## src/rtl/sr_latch_driver.sv

```systemverilog
// sr_latch_driver: turns two raw, bouncy push-buttons into clean, mutually
// exclusive S/R drive plus a timed enable window for a downstream SR latch.
// Each button is synchronised, debounced and edge-detected into a sticky
// pending flag; a small FSM arbitrates the flags and plays out the window.
// Optional build macro SR_LATCH_DRIVER_TRACK_EN adds a q_model output that
// tracks the expected latch state and drops requests that would not change it.
module sr_latch_driver #(
    parameter int unsigned SYNC_STAGES = 2,
    parameter int unsigned DB_CYCLES   = 16,
    parameter int unsigned DB_W        = 5,
    parameter int unsigned PULSE_LEN   = 2,
    parameter int unsigned HOLDOFF     = 4,
    parameter int unsigned PRIORITY    = 0
) (
    input  logic clk,
    input  logic rst,
    input  logic btn_set,
    input  logic btn_rst,
    output logic enable,
    output logic S,
    output logic R,
    output logic busy,
`ifdef SR_LATCH_DRIVER_TRACK_EN
    output logic q_model,
`endif
    output logic conflict
);

    // Channel 0 is the set button, channel 1 the reset button.
    localparam int unsigned N_CH    = 2;
    localparam int unsigned TMR_MAX = (PULSE_LEN > HOLDOFF) ? PULSE_LEN : HOLDOFF;
    localparam int unsigned TMR_W   = $clog2(TMR_MAX + 1);

    typedef enum logic [1:0] {
        ST_IDLE    = 2'd0,
        ST_DRIVE   = 2'd1,
        ST_HOLDOFF = 2'd2
    } state_t;

    logic [N_CH-1:0]        btn;
    logic [SYNC_STAGES-1:0] sync_q [N_CH];
    logic [SYNC_STAGES-1:0] sync_d [N_CH];
    logic [DB_W-1:0]        cnt_q  [N_CH];
    logic [DB_W-1:0]        cnt_d  [N_CH];
    logic [N_CH-1:0]        db_q, db_d;
    logic [N_CH-1:0]        db_prev_q, db_prev_d;
    logic [N_CH-1:0]        rise;
    logic [N_CH-1:0]        pend_q, pend_d;

    state_t                 state_q, state_d;
    logic [TMR_W-1:0]       tmr_q, tmr_d;
    logic                   enable_q, enable_d;
    logic                   s_q, s_d;
    logic                   r_q, r_d;
    logic                   busy_q, busy_d;
    logic                   conflict_q, conflict_d;
    logic                   qm_q, qm_d;
    logic                   req_set, req_rst, both, win_set, clr;

    assign btn = {btn_rst, btn_set};

    // Synchroniser shift and per-channel debounce counter / level update.
    always_comb begin
        for (int ch = 0; ch < N_CH; ch++) begin
            sync_d[ch] = {sync_q[ch][SYNC_STAGES-2:0], btn[ch]};
            db_d[ch]   = db_q[ch];
            cnt_d[ch]  = '0;
            if (sync_q[ch][SYNC_STAGES-1] != db_q[ch]) begin
                if (cnt_q[ch] == DB_W'(DB_CYCLES - 1)) begin
                    db_d[ch] = ~db_q[ch];
                end else begin
                    cnt_d[ch] = cnt_q[ch] + DB_W'(1);
                end
            end
        end
        db_prev_d = db_q;
    end

    // Press is a 0->1 edge of the debounced level, seen one edge after it.
    assign rise = db_q & ~db_prev_q;

    // Front-end registers: synchronisers, debounce counters and levels.
    always_ff @(posedge clk) begin
        if (rst) begin
            for (int ch = 0; ch < N_CH; ch++) begin
                sync_q[ch] <= '0;
                cnt_q[ch]  <= '0;
            end
            db_q      <= '0;
            db_prev_q <= '0;
        end else begin
            for (int ch = 0; ch < N_CH; ch++) begin
                sync_q[ch] <= sync_d[ch];
                cnt_q[ch]  <= cnt_d[ch];
            end
            db_q      <= db_d;
            db_prev_q <= db_prev_d;
        end
    end

    // Arbitration, window timing and next values of all registered outputs.
    always_comb begin
        state_d    = state_q;
        tmr_d      = tmr_q;
        enable_d   = 1'b0;
        s_d        = 1'b0;
        r_d        = 1'b0;
        busy_d     = 1'b0;
        conflict_d = 1'b0;
        qm_d       = qm_q;
        clr        = 1'b0;

`ifdef SR_LATCH_DRIVER_TRACK_EN
        // Only requests that would change the modelled latch state count.
        req_set = pend_q[0] & ~qm_q;
        req_rst = pend_q[1] &  qm_q;
`else
        req_set = pend_q[0];
        req_rst = pend_q[1];
`endif
        both    = req_set & req_rst;
        win_set = both ? (PRIORITY != 0) : req_set;

        case (state_q)
            ST_IDLE: begin
                if (|pend_q) begin
                    clr = 1'b1;
                    if (req_set | req_rst) begin
                        state_d    = ST_DRIVE;
                        tmr_d      = TMR_W'(PULSE_LEN - 1);
                        enable_d   = 1'b1;
                        s_d        = win_set;
                        r_d        = ~win_set;
                        busy_d     = 1'b1;
                        conflict_d = both;
                        qm_d       = win_set;
                    end
                end
            end
            ST_DRIVE: begin
                if (tmr_q == '0) begin
                    if (HOLDOFF == 0) begin
                        state_d = ST_IDLE;
                    end else begin
                        state_d = ST_HOLDOFF;
                        tmr_d   = TMR_W'(HOLDOFF - 1);
                        busy_d  = 1'b1;
                    end
                end else begin
                    tmr_d    = tmr_q - TMR_W'(1);
                    enable_d = 1'b1;
                    s_d      = s_q;
                    r_d      = r_q;
                    busy_d   = 1'b1;
                end
            end
            ST_HOLDOFF: begin
                if (tmr_q == '0) begin
                    state_d = ST_IDLE;
                end else begin
                    tmr_d  = tmr_q - TMR_W'(1);
                    busy_d = 1'b1;
                end
            end
            default: begin
                state_d = ST_IDLE;
            end
        endcase

        // New presses always land, even on the edge that clears the flags.
        pend_d = (pend_q & ~{N_CH{clr}}) | rise;
    end

    // FSM state, pending flags and registered outputs.
    always_ff @(posedge clk) begin
        if (rst) begin
            state_q    <= ST_IDLE;
            tmr_q      <= '0;
            pend_q     <= '0;
            enable_q   <= 1'b0;
            s_q        <= 1'b0;
            r_q        <= 1'b0;
            busy_q     <= 1'b0;
            conflict_q <= 1'b0;
            qm_q       <= 1'b0;
        end else begin
            state_q    <= state_d;
            tmr_q      <= tmr_d;
            pend_q     <= pend_d;
            enable_q   <= enable_d;
            s_q        <= s_d;
            r_q        <= r_d;
            busy_q     <= busy_d;
            conflict_q <= conflict_d;
            qm_q       <= qm_d;
        end
    end

    assign enable   = enable_q;
    assign S        = s_q;
    assign R        = r_q;
    assign busy     = busy_q;
    assign conflict = conflict_q;
`ifdef SR_LATCH_DRIVER_TRACK_EN
    assign q_model  = qm_q;
`endif

    // Latch-safety invariants on the registered drive.
    a_no_s_and_r: assert property (@(posedge clk) disable iff (rst) !(s_q && r_q));
    a_quiet_when_disabled: assert property (@(posedge clk) disable iff (rst)
        !enable_q |-> (!s_q && !r_q));
    a_idle_not_busy: assert property (@(posedge clk) disable iff (rst)
        (state_q == ST_IDLE) |-> !busy_q);

endmodule

```

## config.mk

```make
export PLATFORM = ihp-sg13g2
export DESIGN_NAME = sr_latch_driver
export DESIGN_NICKNAME = d
export VERILOG_FILES = /design/src/rtl/sr_latch_driver.sv
export SDC_FILE = /design/constraint.sdc
export NUM_CORES = 1
export LEC_CHECK = 0
export BUFFER_PORTS_ARGS = -buffer_cell sg13g2_buf_2
export CELL_PAD_IN_SITES_DETAIL_PLACEMENT = 0
export CELL_PAD_IN_SITES_GLOBAL_PLACEMENT = 1
export CORE_MARGIN = 20
export CORE_UTILIZATION = 35
export CTS_CLUSTER_DIAMETER = 50
export DETAILED_ROUTE_END_ITERATION = 10
export PLACE_DENSITY_LB_ADDON = 0.2
export SYNTH_ARGS = -nofsm -noshare
export SYNTH_HDL_FRONTEND = slang
export SYNTH_SLANG_ARGS = --single-unit
```

## constraint.sdc

```tcl
create_clock -name clk -period 1.8 [get_ports clk]
set_input_delay 0.54 -clock clk [delete_from_list [all_inputs] [get_ports clk]]
set_output_delay 0.54 -clock clk [all_outputs]
set_load 0.1 [all_outputs]
```

# Yosys cells after proc, flatten, opt, wreduce, memory -nomap -nowiden
# Memory sizes are Yosys's and may differ from the RTL's.
# Cells that the tools add are included.
dict set report word_totals {
  in_bits 4
  mem_bits_rw 14
  output_inout_bits 5
  elab_cells 89
  ff_bits 16
  mem_count 2
}
# memory depth width read_ports rd_ports_with_merged_regs write_ports line_no
set memory_table {}
lappend memory_table {cnt_q 2 5 2 0 2 43} ;# logic [DB_W-1:0] cnt_q [N_CH];
lappend memory_table {sync_q 2 2 2 0 2 41} ;# logic [SYNC_STAGES-1:0] sync_q [N_CH];
dict set report classes {
  mux 36
  addsub 3
  bitwise 17
  n_reduce_logical 9
  eq_ne 11
}
# op n
set ops {}
lappend ops {{$mux 5} 6}
lappend ops {{$mux 1} 14}
lappend ops {{$mux 2} 6}
lappend ops {{$mux 3} 4}
lappend ops {{$add 5x1->5 const B} 2}
lappend ops {{$eq 5x4->1 const B} 2}
lappend ops {{$ne 2x2->1 const B} 5}
lappend ops {{$pmux 3 s3} 1}
lappend ops {{$reduce_and 4->1} 2}
lappend ops {{$not 1->1} 6}
lappend ops {{$pmux 1 s2} 3}
lappend ops {{$pmux 2 s3} 1}
lappend ops {{$or 1x1->1} 5}
lappend ops {{$and 2x2->2} 2}
lappend ops {{$not 2->2} 2}
lappend ops {{$reduce_and 2->1} 2}
lappend ops {{$reduce_or 4->1} 1}
lappend ops {{$logic_not 3->1} 1}
lappend ops {{$pmux 1 s3} 1}
lappend ops {{$reduce_bool 3->1} 1}
lappend ops {{$sub 3x1->3 const B} 1}
lappend ops {{$eq 2x1->1 const B} 1}
lappend ops {{$eq 2x2->1 const B} 1}
lappend ops {{$logic_not 2->1} 1}
lappend ops {{other kinds (4)} 5}

# Depth between registers and ports, before layout
# Gate-level depths: netlist (run 1).
dict set report depth {
  word_depth 6
  ltp_mapped 5
  mapped_depth_nobuf 4
}

# Worst setup path before layout (run 1)
# No wires, ideal clock.
dict set report synth_path {
  path_kind {reg2out}
  startpoint {register r_q (netlist: R)}
  endpoint {output R}
  setup_slack_ns 0.829
  stages_incl_launch_ff 1
  n_path_buf 0
  arrival_ns 0.431
  required_time_ns 1.260
  cell_sequence {dfrbpq_1}
}
# element line_no
set synth_lines {}
lappend synth_lines {{from (decl)} 54} ;# logic r_q, r_d;
lappend synth_lines {{from (signal assigned)} 192} ;# r_q <= r_d;
lappend synth_lines {{to (decl)} 21} ;# output logic R,
# No word-level cell between the ends.

# Worst setup path in the final report (run 1)
dict set report layout_path {
  startpoint {register r_q (netlist: R)}
  endpoint {output R}
}
# No word-level cell between the ends.

==> results of run 1 <==
-- layout by cell type, fill, tap and decap left out --
master and instances:
nor4_1 4, buf_1 8, xnor2_1 2, a21oi_1 10, a221oi_1 1, tiehi 30, buf_2 8, o21ai_1 8
inv_1 5, nor3_2 1, and2_1 2, or3_1 1, nor3_1 5, nand2b_1 5, dfrbpq_1 30, nor4_2 1
nor2b_1 11, nand3b_1 1, xor2_1 7, nand3_1 3, nand4_1 2, buf_4 9, a21oi_2 1, nor2_1 16
nand2_1 8
-- sequential cells by signal, summed over array words and instances, names as in the netlist --
name,cells
R,1
db_prev_d,2
cnt_q,10
S,1
busy,1
tmr_q,3
sync_q,4
pend_q,2
conflict,1
db_prev_q,2
state_q,2
enable,1
-- power groups by stage --
stage	clock, mW	combinational, mW	sequential [mW]
2_1_floorplan	0	0.0146	0.918
3_3_place_gp	0	0.0193	0.918
3_5_place_dp	0	0.0199	0.918
4_1_cts	0.361	0.0199	0.908
5_1_grt	0.391	0.0239	0.907
6_report	0.347	0.0204	0.908
-- kinds of logic after synthesis --
| family | after synthesis | synth area share |
|---|---|---|
| buffers and inverters | 9 | 0.0388 |
| other | 1 | 0.00298 |
| DFF | 30 | 0.604 |
| and+or+nand+nor | 60 | 0.221 |
| AOI/OAI and AO/OA | 20 | 0.0790 |
| xor gates and xnor gates | 9 | 0.0537 |
-- stage by stage --
stage	area [um2]	utilization	setup WS [ns]	total power, mW
after floorplan	2640	-	0.829	0.932
after global placement	2700	0.409	0.616	0.937
after detailed placement	2700	0.409	0.588	0.938
after CTS	2840	0.430	0.625	1.29
after global routing	2840	0.430	0.585	1.32
final	2840	0.430	0.638	1.28
-- layout make-up --
type	count	area, um2	share of cell area
tie cells	30	218	0.0767
flip-flops and latches	30	1470	0.518
inverters	3	16.3	0.00575
clock inverters	2	10.9	0.00384
repair buffers	16	131	0.0460
multi-input cells	89	862	0.304
clock buffers	9	131	0.0460
-- per-layer routing --
layer	GRT usage	part of all wire
Metal5	0	0
Metal4	0	0.0052
Metal3	0.0533	0.43
Metal2	0.0892	0.56
-- worst paths after layout --
kind	from	endpoint	slack, ns
setup / recovery	R	R	0.64
setup reg to reg	state_q[1]	tmr_q[1]	0.75
hold reg to reg	sync_q[0][0]	sync_q[0][1]	0.26
hold / removal	sync_q[0][0]	sync_q[0][1]	0.26
==> results.md, run 1 <==
* Outcome: finished, final reports clean
* CTS sink count at 30
* Max-slew headroom at 0.914
* Critical Path Sink Type: primary output
* # Taps at 0
* Min-Delay Path Depth at 1
* Post-synth top cells: dfrbpq_1 (30), nor2_1 (16), nor2b_1 (11)
* Metal3 Wirelength at approximately 1.4 mm
* CP max stage cell: buf_2
* F_max at 861 MHz
* Maxcap violations at 0
* Metal2 WL at 1.83 mm
* Antenna Cells at 0
* Crit path buffers/inverters at 1
* Most common cell in the synthesized netlist: dfrbpq_1
* Static Leak at ~240 nW
* Site row count at 21
* Initial DRC Count at 40
* Logic gate share of total power at 0.016
* Post-Synthesis Cell Area at 2430 um2
* Antenna-violating nets left at 0
* Setup CP Type: register to primary output
* Die Wd at 123 um
* Dominant cells by area after synthesis: dfrbpq_1 (60%), nor2_1 (4.8%), xor2_1 (4.2%)
* Routed Metal4 length at approximately 17 um
* Pre-antenna DRT Iters at 4
* Sw Ratio at 0.139
* Wire length per cell at roughly 18 um
* Chip height at 123 um
* Yosys warns at 1
* Final Cycle Share at 0.646
* GRT overflow at 0
* CTS H-tree depth at 3
* Worst path depth at 1
* Max-fanout violation count at 0
* Post-synthesis cell type count at 25
* Clock Latency Late Sink at 0.22 ns
* Fin. Hold Viols at 0
* Vias in the first global route at ~980
* PortBufs at 8
* Seq cells post-synth at 30
* Global-route wire length before repair at 5.70 mm
* Core Region at 6590 um2
* Total negative slack at 0 ns
* Worst reg-to-reg path cell count at 6
* CP startpoint kind: register
* Final setup fails at 0
* CTS tree: built
* Hold Path Class: register to register
* PostCTS Resize Cnt at 0
* Clock power share at 0.272
* GRT Total Usage at 0.0345
* Synth area leader: dfrbpq_1
* NetSw at 0.177 mW
* Final std cells w/o fill at 179
* Critical Path Max Stage Delay at 0.21 ns
* Pint at roughly 1.1 mW
* DR vias at ~900
* Pwr per Cell Area at 450 nW/um2
* CP delay by family, top: buffers and inverters
* Synth Area per Inst at 18.9 um2
* Clock tree buffer depth at 2
* Initial Utilization at 0.369
* Ys flop type: dfrbpq_1
* Actual slew at the worst max-slew pin at 0.216 ns
* Initial antenna violation count at 0
* Final #Nets at ~180
* Crit Path Max Fanout at 2
* Final Max Slew Viols at 0
* RSZ-0062 raised after global routing: false
* Total setup buffers inserted after CTS at 0
* Share of cells above drive strength 1 at 0.112
* Sequential fraction of the synthesis area at 0.604
* Final-layout fill cell count at 408
* I/O pin count at 9
* WP data required at 1.26 ns
* Hold Buf Count CTS at 0
* Seq pwr share at 0.712
* Post-synth top area share at 0.604
* Synthesis-to-finish area growth at 16.6%
* Clk root buf: buf_4
* Gpl congestion at 0.493
* Vias per cell at 5.08
* Largest net degree at the start of global routing at 9
* Hold slack at 0.262 ns
* Worst Path Arrival at 0.62 ns
* DRT Wirelength at 3.25 mm
* Clk_skew at 0.00285 ns
* Post-DP HPWL at 2.39 mm
* Peak VDD IR at 1200 uV
* Period minus WS final at 1.16 ns
* CP Cell Sequence: buf_2
* Full die area at between 15000 and 20000 um2
* Post-Syn Instances at 129
* CTS Buf Count at 9
* Placed insts at around 170
* DR DRC count at 0
* Clk pin slew, worst setup/hold paths at ~0.04 ns
Note: power is estimated with default switching activity, not from simulation.
==> run 2: changes to the inputs <==
==> constraint.sdc (replaced) <==
create_clock -name clk -period 0.9 [get_ports clk]
set_input_delay 0.27 -clock clk [delete_from_list [all_inputs] [get_ports clk]]
set_output_delay 0.27 -clock clk [all_outputs]
set_load 0.1 [all_outputs]
==> run 2 against run 1 <==
- register-to-register slack got worse by 0.68 ns
- sequential power grew 100%
- power increased by 99%
- setup slack got worse by 0.57 ns
- non-clock buffer count up 5
- cell area increased by 2.9%
- hold slack got worse by 0.059 ns
- combinational power is 120% higher
- utilization up 1.2 points
- sequential share of layout area shrank 1.4 points
- via count stayed put
- count of clock-buffer cells in the layout is the same
==> results.md, run 2 (synthesis gave the netlist of run 1 again) <==
* Initial Utilization at 0.369 (unchanged)
* Placed insts at 173 (was 168)
* Die Wd at 123 um (unchanged)
* I/O pin count at 9 (unchanged)
* Regs by FF count: cnt_q (10), sync_q (4), tmr_q (3) (unchanged)
* Post-DP HPWL at 2.36 mm (was 2.39 mm)
* Final setup margin at 0.0659 ns (was 0.638 ns)
* Initial antenna violation count at 0 (unchanged)
* Final Max Slew Viols at 0 (unchanged)
* F_max at between 1000 and 1500 MHz
* Clk root buf: buf_4 (unchanged)
* Fin. Hold Viols at 0 (unchanged)
* RSZ-0062 raised after global routing: false (unchanged)
* CP delay by family, top: flip-flops (was buffers and inverters)
* Vias per cell at 4.95 (was 5.08)
* Largest net degree at the start of global routing at 9 (unchanged)
* Final #Nets at 188 (was 183)
* CTS tree: built (unchanged)
* Critical Path Max Stage Delay at 0.19 ns (was 0.21 ns)
* Final std cells w/o fill at 184 (was 179)
* Final setup fails at 0 (unchanged)
* Antenna Cells at 0 (unchanged)
* Setup CP Type: register to primary output (unchanged)
* Clock tree buffer depth at 2 (unchanged)
* CP startpoint kind: register (unchanged)
* CTS sink count at 30 (unchanged)
* DRT Wirelength at 3.17 mm (was 3.25 mm)
* Wire length per cell at 17.2 um (was 18.1 um)
* Share of cells above drive strength 1 at 0.120 (was 0.112)
* Total negative slack at 0 ns (unchanged)
* Synthesis-to-finish area growth at 20.0% (was 16.6%)
* R2R setup slack at 0.07 ns (was 0.75 ns)
* DR DRC count at 0 (unchanged)
* Clk pin slew, worst setup/hold paths at 0.04 ns (about the same)
* Actual slew at the worst max-slew pin at 0.200 ns (was 0.216 ns)
* Period minus WS final at 0.834 ns
* Worst Path Arrival at 0.56 ns (was 0.62 ns)
* Pwr per Cell Area at 868 nW/um2 (was 450 nW/um2)
* Site row count at 21 (unchanged)
* # Taps at 0 (unchanged)
* GRT Total Usage at 0.0346 (was 0.0345)
* Vias in the first global route at 998 (was 982)
* Commonest cells after routing, fill and taps aside: dfrbpq_1 (30), tiehi (30), nor2_1 (16), buf_4 (14) (was dfrbpq_1 (30), tiehi (30), nor2_1 (16), nor2b_1 (11), a21oi_1 (10))
* CP Cell Sequence: buf_4 (was buf_2)
* Max-slew headroom at 0.920 (was 0.914)
* CP max stage cell: dfrbpq_1 (was buf_2)
* Static Leak at 236 nW (was 242 nW)
* Global-route wire length before repair at 5.67 mm (was 5.70 mm)
* Chip height at 123 um (unchanged)
* Total power at 2.54 mW (was 1.28 mW)
* Outcome: finished, final reports clean (unchanged)
* WP data required at 0.63 ns (was 1.26 ns)
* CTS H-tree depth at 3 (unchanged)
* Finished Core Util at 0.443 (was 0.430)
* GRT overflow at 0 (unchanged)
* Initial DRC Count at 35 (was 40)
* Core Region at 6590 um2 (unchanged)
* Clock Latency Late Sink at 0.21 ns (was 0.22 ns)
* Pre-CTS setup slack at 0.0684 ns (was 0.588 ns)
* CTS Buf Count at 9 (unchanged)
* Max-fanout violation count at 0 (unchanged)
* Peak VDD IR at 8430 uV (was 1200 uV)
* Hold Path Class: primary input to register (was register to register)
* Crit path buffers/inverters at 1 (unchanged)
* Largest register FFs at 10 (unchanged)
* Total setup buffers inserted after CTS at 0 (unchanged)
* Critical Path Sink Type: primary output (unchanged)
* Most flops, register: cnt_q (unchanged)
* PortBufs at 8 (unchanged)
* DR vias at 910 (unchanged)
* Clk_skew at 0.00396 ns (was 0.00285 ns)
* Maxcap violations at 0 (unchanged)
* Antenna-violating nets left at 0 (unchanged)
* Hold Buf Count CTS at 0 (unchanged)
* Crit Path Max Fanout at 2 (unchanged)
* Pre-antenna DRT Iters at 3 (was 4)
* Gpl congestion at 0.492 (was 0.493)
* Full die area at 15200 um2 (unchanged)
* Final Cycle Share at 0.927
-- run 2: where the power goes --
part	total [mW]	internal (mW)	switching [mW]
Clock	0.674	0.371	0.303
Sequential	1.82	1.81	0.00381
Combinational	0.0444	0.0168	0.0275
Total	2.54	2.20	0.334
-- run 2: what timing repair did --
action / in CTS / in global routing
pin swaps: 0 / 1
gates resized for setup: 2 / 4
setup endpoints to repair: 2 / 6
-- run 2: path summary, 6_finish.rpt --
kind,from,cells after the start,endpoint
worst max-delay path,R,1,R
worst min-delay path,btn_rst,2,sync_q[0][2]
worst max register to register,state_q[1],5,tmr_q[1]
worst min register to register,sync_q[0][0],1,sync_q[0][1]
-- run 2: final cells by class --
| type | instances | area (um2) |
|---|---|---|
| inverter | 3 | 16.3 |
| sequential | 30 | 1470 |
| tie | 30 | 218 |
| clock inverter | 2 | 10.9 |
| multi-input combinational | 89 | 862 |
| fill | 422 | 3670 |
| clock buffer | 9 | 131 |
| timing repair buffer | 21 | 212 |
-- run 2: through the flow --
stage | cell area, um2 | hold slack (ns)
3_5_place_dp | 2750 | 0.257
4_1_cts | 2900 | 0.188
3_3_place_gp | 2750 | 0.250
6_report | 2920 | 0.203
2_1_floorplan | 2640 | 0.246
5_1_grt | 2920 | 0.177
-- run 2: layer usage --
layer   vias up  wire length, um  global-route usage
Metal5        -                0                   0
Metal2      368             1770              0.0873
Metal3        4             1360              0.0549
Metal4        0               49                   0
Metal1      538                -                   -
==> run 3: changes to the inputs <==
--- a/config.mk
+++ b/config.mk
@@ -10,6 +10,7 @@
 export CELL_PAD_IN_SITES_GLOBAL_PLACEMENT = 1
 export CORE_MARGIN = 20
 export CORE_UTILIZATION = 35
+export CTS_BUF_LIST = sg13g2_buf_8
 export CTS_CLUSTER_DIAMETER = 50
 export DETAILED_ROUTE_END_ITERATION = 10
 export PLACE_DENSITY_LB_ADDON = 0.2
==> run 3 against run 2 <==
- die area unchanged
- sequential power barely moved
- sequential share of layout area shrank 0.92 points
- count of clock-buffer cells in the layout unchanged
- critical path type is now register to register
==> results.md, run 3 (synthesis gave the netlist of run 1 again) <==
* Outcome: finished, final reports clean (unchanged)
* Gpl congestion at 0.492 (unchanged)
* Clk pin slew, worst setup/hold paths at 0.02 ns (was 0.04 ns)
* Clock Latency Late Sink at 0.17 ns (was 0.21 ns)
* Max-fanout violation count at 0 (unchanged)
* Hold Path Class: primary input to register (unchanged)
* Pre-antenna DRT Iters at 4 (was 3)
* Critical Path Sink Type: register (was primary output)
* Commonest cells after routing, fill and taps aside: dfrbpq_1 (30), tiehi (30), nor2_1 (16), nor2b_1 (11), buf_1 (11) (was dfrbpq_1 (30), tiehi (30), nor2_1 (16), buf_4 (14))
* Initial DRC Count at 52 (was 35)
* CTS Buf Count at 9 (unchanged)
* Static Leak at 236 nW (about the same)
* Post-DP HPWL at 2.36 mm (unchanged)
* Max-slew headroom at 0.915 (was 0.920)
* Final Cycle Share at 0.924 (was 0.927)
* DR vias at 905 (was 910)
* Worst Path Arrival at 0.87 ns (was 0.56 ns)
* PortBufs at 8 (unchanged)
* Largest register FFs at 10 (unchanged)
* Total power at 2.97 mW (was 2.54 mW)
* F_max at 1200 MHz (about the same)
* Actual slew at the worst max-slew pin at 0.214 ns (was 0.200 ns)
* CP startpoint kind: register (unchanged)
* Full die area at 15200 um2 (unchanged)
* WP data required at 0.94 ns (was 0.63 ns)
* DR DRC count at 0 (unchanged)
* Maxcap violations at 0 (unchanged)
* Period minus WS final at 0.832 ns (was 0.834 ns)
* Final setup margin at 0.0680 ns (was 0.0659 ns)
* Finished Core Util at 0.451 (was 0.443)
* Total negative slack at 0 ns (unchanged)
* Fin. Hold Viols at 0 (unchanged)
* Largest net degree at the start of global routing at 9 (unchanged)
* Clk_skew at 0.00246 ns (was 0.00396 ns)
* CTS tree: built (unchanged)
* Clk root buf: buf_8 (was buf_4)
* I/O pin count at 9 (unchanged)
* Vias per cell at 4.92 (was 4.95)
* Final Max Slew Viols at 0 (unchanged)
* Core Region at 6590 um2 (unchanged)
* Wire length per cell at 17.2 um (about the same)
* Pwr per Cell Area at 999 nW/um2 (was 868 nW/um2)
* Pre-CTS setup slack at 0.0684 ns (unchanged)
* Share of cells above drive strength 1 at 0.120 (unchanged)
* GRT Total Usage at 0.0345 (was 0.0346)
* CTS H-tree depth at 3 (unchanged)
* Antenna Cells at 0 (unchanged)
* Initial Utilization at 0.369 (unchanged)
* Peak VDD IR at 6360 uV (was 8430 uV)
* Antenna-violating nets left at 0 (unchanged)
* GRT overflow at 0 (unchanged)
* DRT Wirelength at 3.17 mm (about the same)
* Final #Nets at 188 (unchanged)
* Synthesis-to-finish area growth at 22.2% (was 20.0%)
* Chip height at 123 um (unchanged)
* Regs by FF count: cnt_q (10), sync_q (4), tmr_q (3) (unchanged)
* Setup CP Type: register to register (was register to primary output)
* Final setup fails at 0 (unchanged)
* Crit Path Max Fanout at 6 (was 2)
* Initial antenna violation count at 0 (unchanged)
* Most flops, register: cnt_q (unchanged)
* RSZ-0062 raised after global routing: false (unchanged)
* Die Wd at 123 um (unchanged)
* # Taps at 0 (unchanged)
* Global-route wire length before repair at 5.64 mm (was 5.67 mm)
* CTS sink count at 30 (unchanged)
* Vias in the first global route at 993 (was 998)
* Hold Buf Count CTS at 0 (unchanged)
* Clock tree buffer depth at 2 (unchanged)
* Site row count at 21 (unchanged)
run 3: cell count changes in the layout (fill, tap and decap cells not counted):
cell	delta
buf_4	-14
buf_8	+9
buf_2	+5
run 3: path summary, 6_finish.rpt:
| check | slack (ns) | from | cells after the start | to |
|---|---|---|---|---|
| setup / recovery | 0.07 | state_q[1] | 5 | tmr_q[1] |
| setup reg to reg | 0.07 | state_q[1] | 5 | tmr_q[1] |
| hold / removal | 0.26 | btn_rst | 2 | sync_q[0][2] |
| hold reg to reg | 0.26 | sync_q[0][0] | 1 | sync_q[0][1] |
run 3: repair_timing:
action | 4_1_cts | 5_1_grt
setup buffers | 0 | 0
gates resized for setup | 0 | 1
endpoints found under the setup margin | 0 | 3
run 3: area by class of cell:
cell class	instances	area, um2
clock inverter	2	10.9
inverter	3	16.3
sequential	30	1470
timing repair buffer	21	185
fill	415	3620
multi-input combinational	89	862
tie	30	218
clock buffer	9	212
run 3: critical path: stages (launching register included):
cell and delay, ns:
dfrbpq_1 0.21, buf_1 0.15, nand2_1 0.08, nor4_1 0.11, a221oi_1 0.07, a21oi_1 0.09
run 3: where the power goes:
group | total (mW) | switching, mW | internal, mW
Combinational | 0.0444 | 0.0275 | 0.0168
Sequential | 1.82 | 0.00381 | 1.82
Clock | 1.10 | 0.366 | 0.737
Total | 2.97 | 0.397 | 2.57
run 3: per-layer routing:
layer	track usage	wire length, um	vias to the layer above
Metal2	0.0870	1800	364
Metal5	0	0	-
Metal4	0	18	0
Metal1	-	-	537
Metal3	0.0547	1350	4
run 3: stage by stage:
step                      instances  hold slack [ns]  cell area [um2]
after floorplan                 158            0.246             2640
after global placement          173            0.250             2750
after detailed placement        173            0.257             2750
after CTS                       184            0.242             2970
after global routing            184            0.244             2970
final                           184            0.256             2970
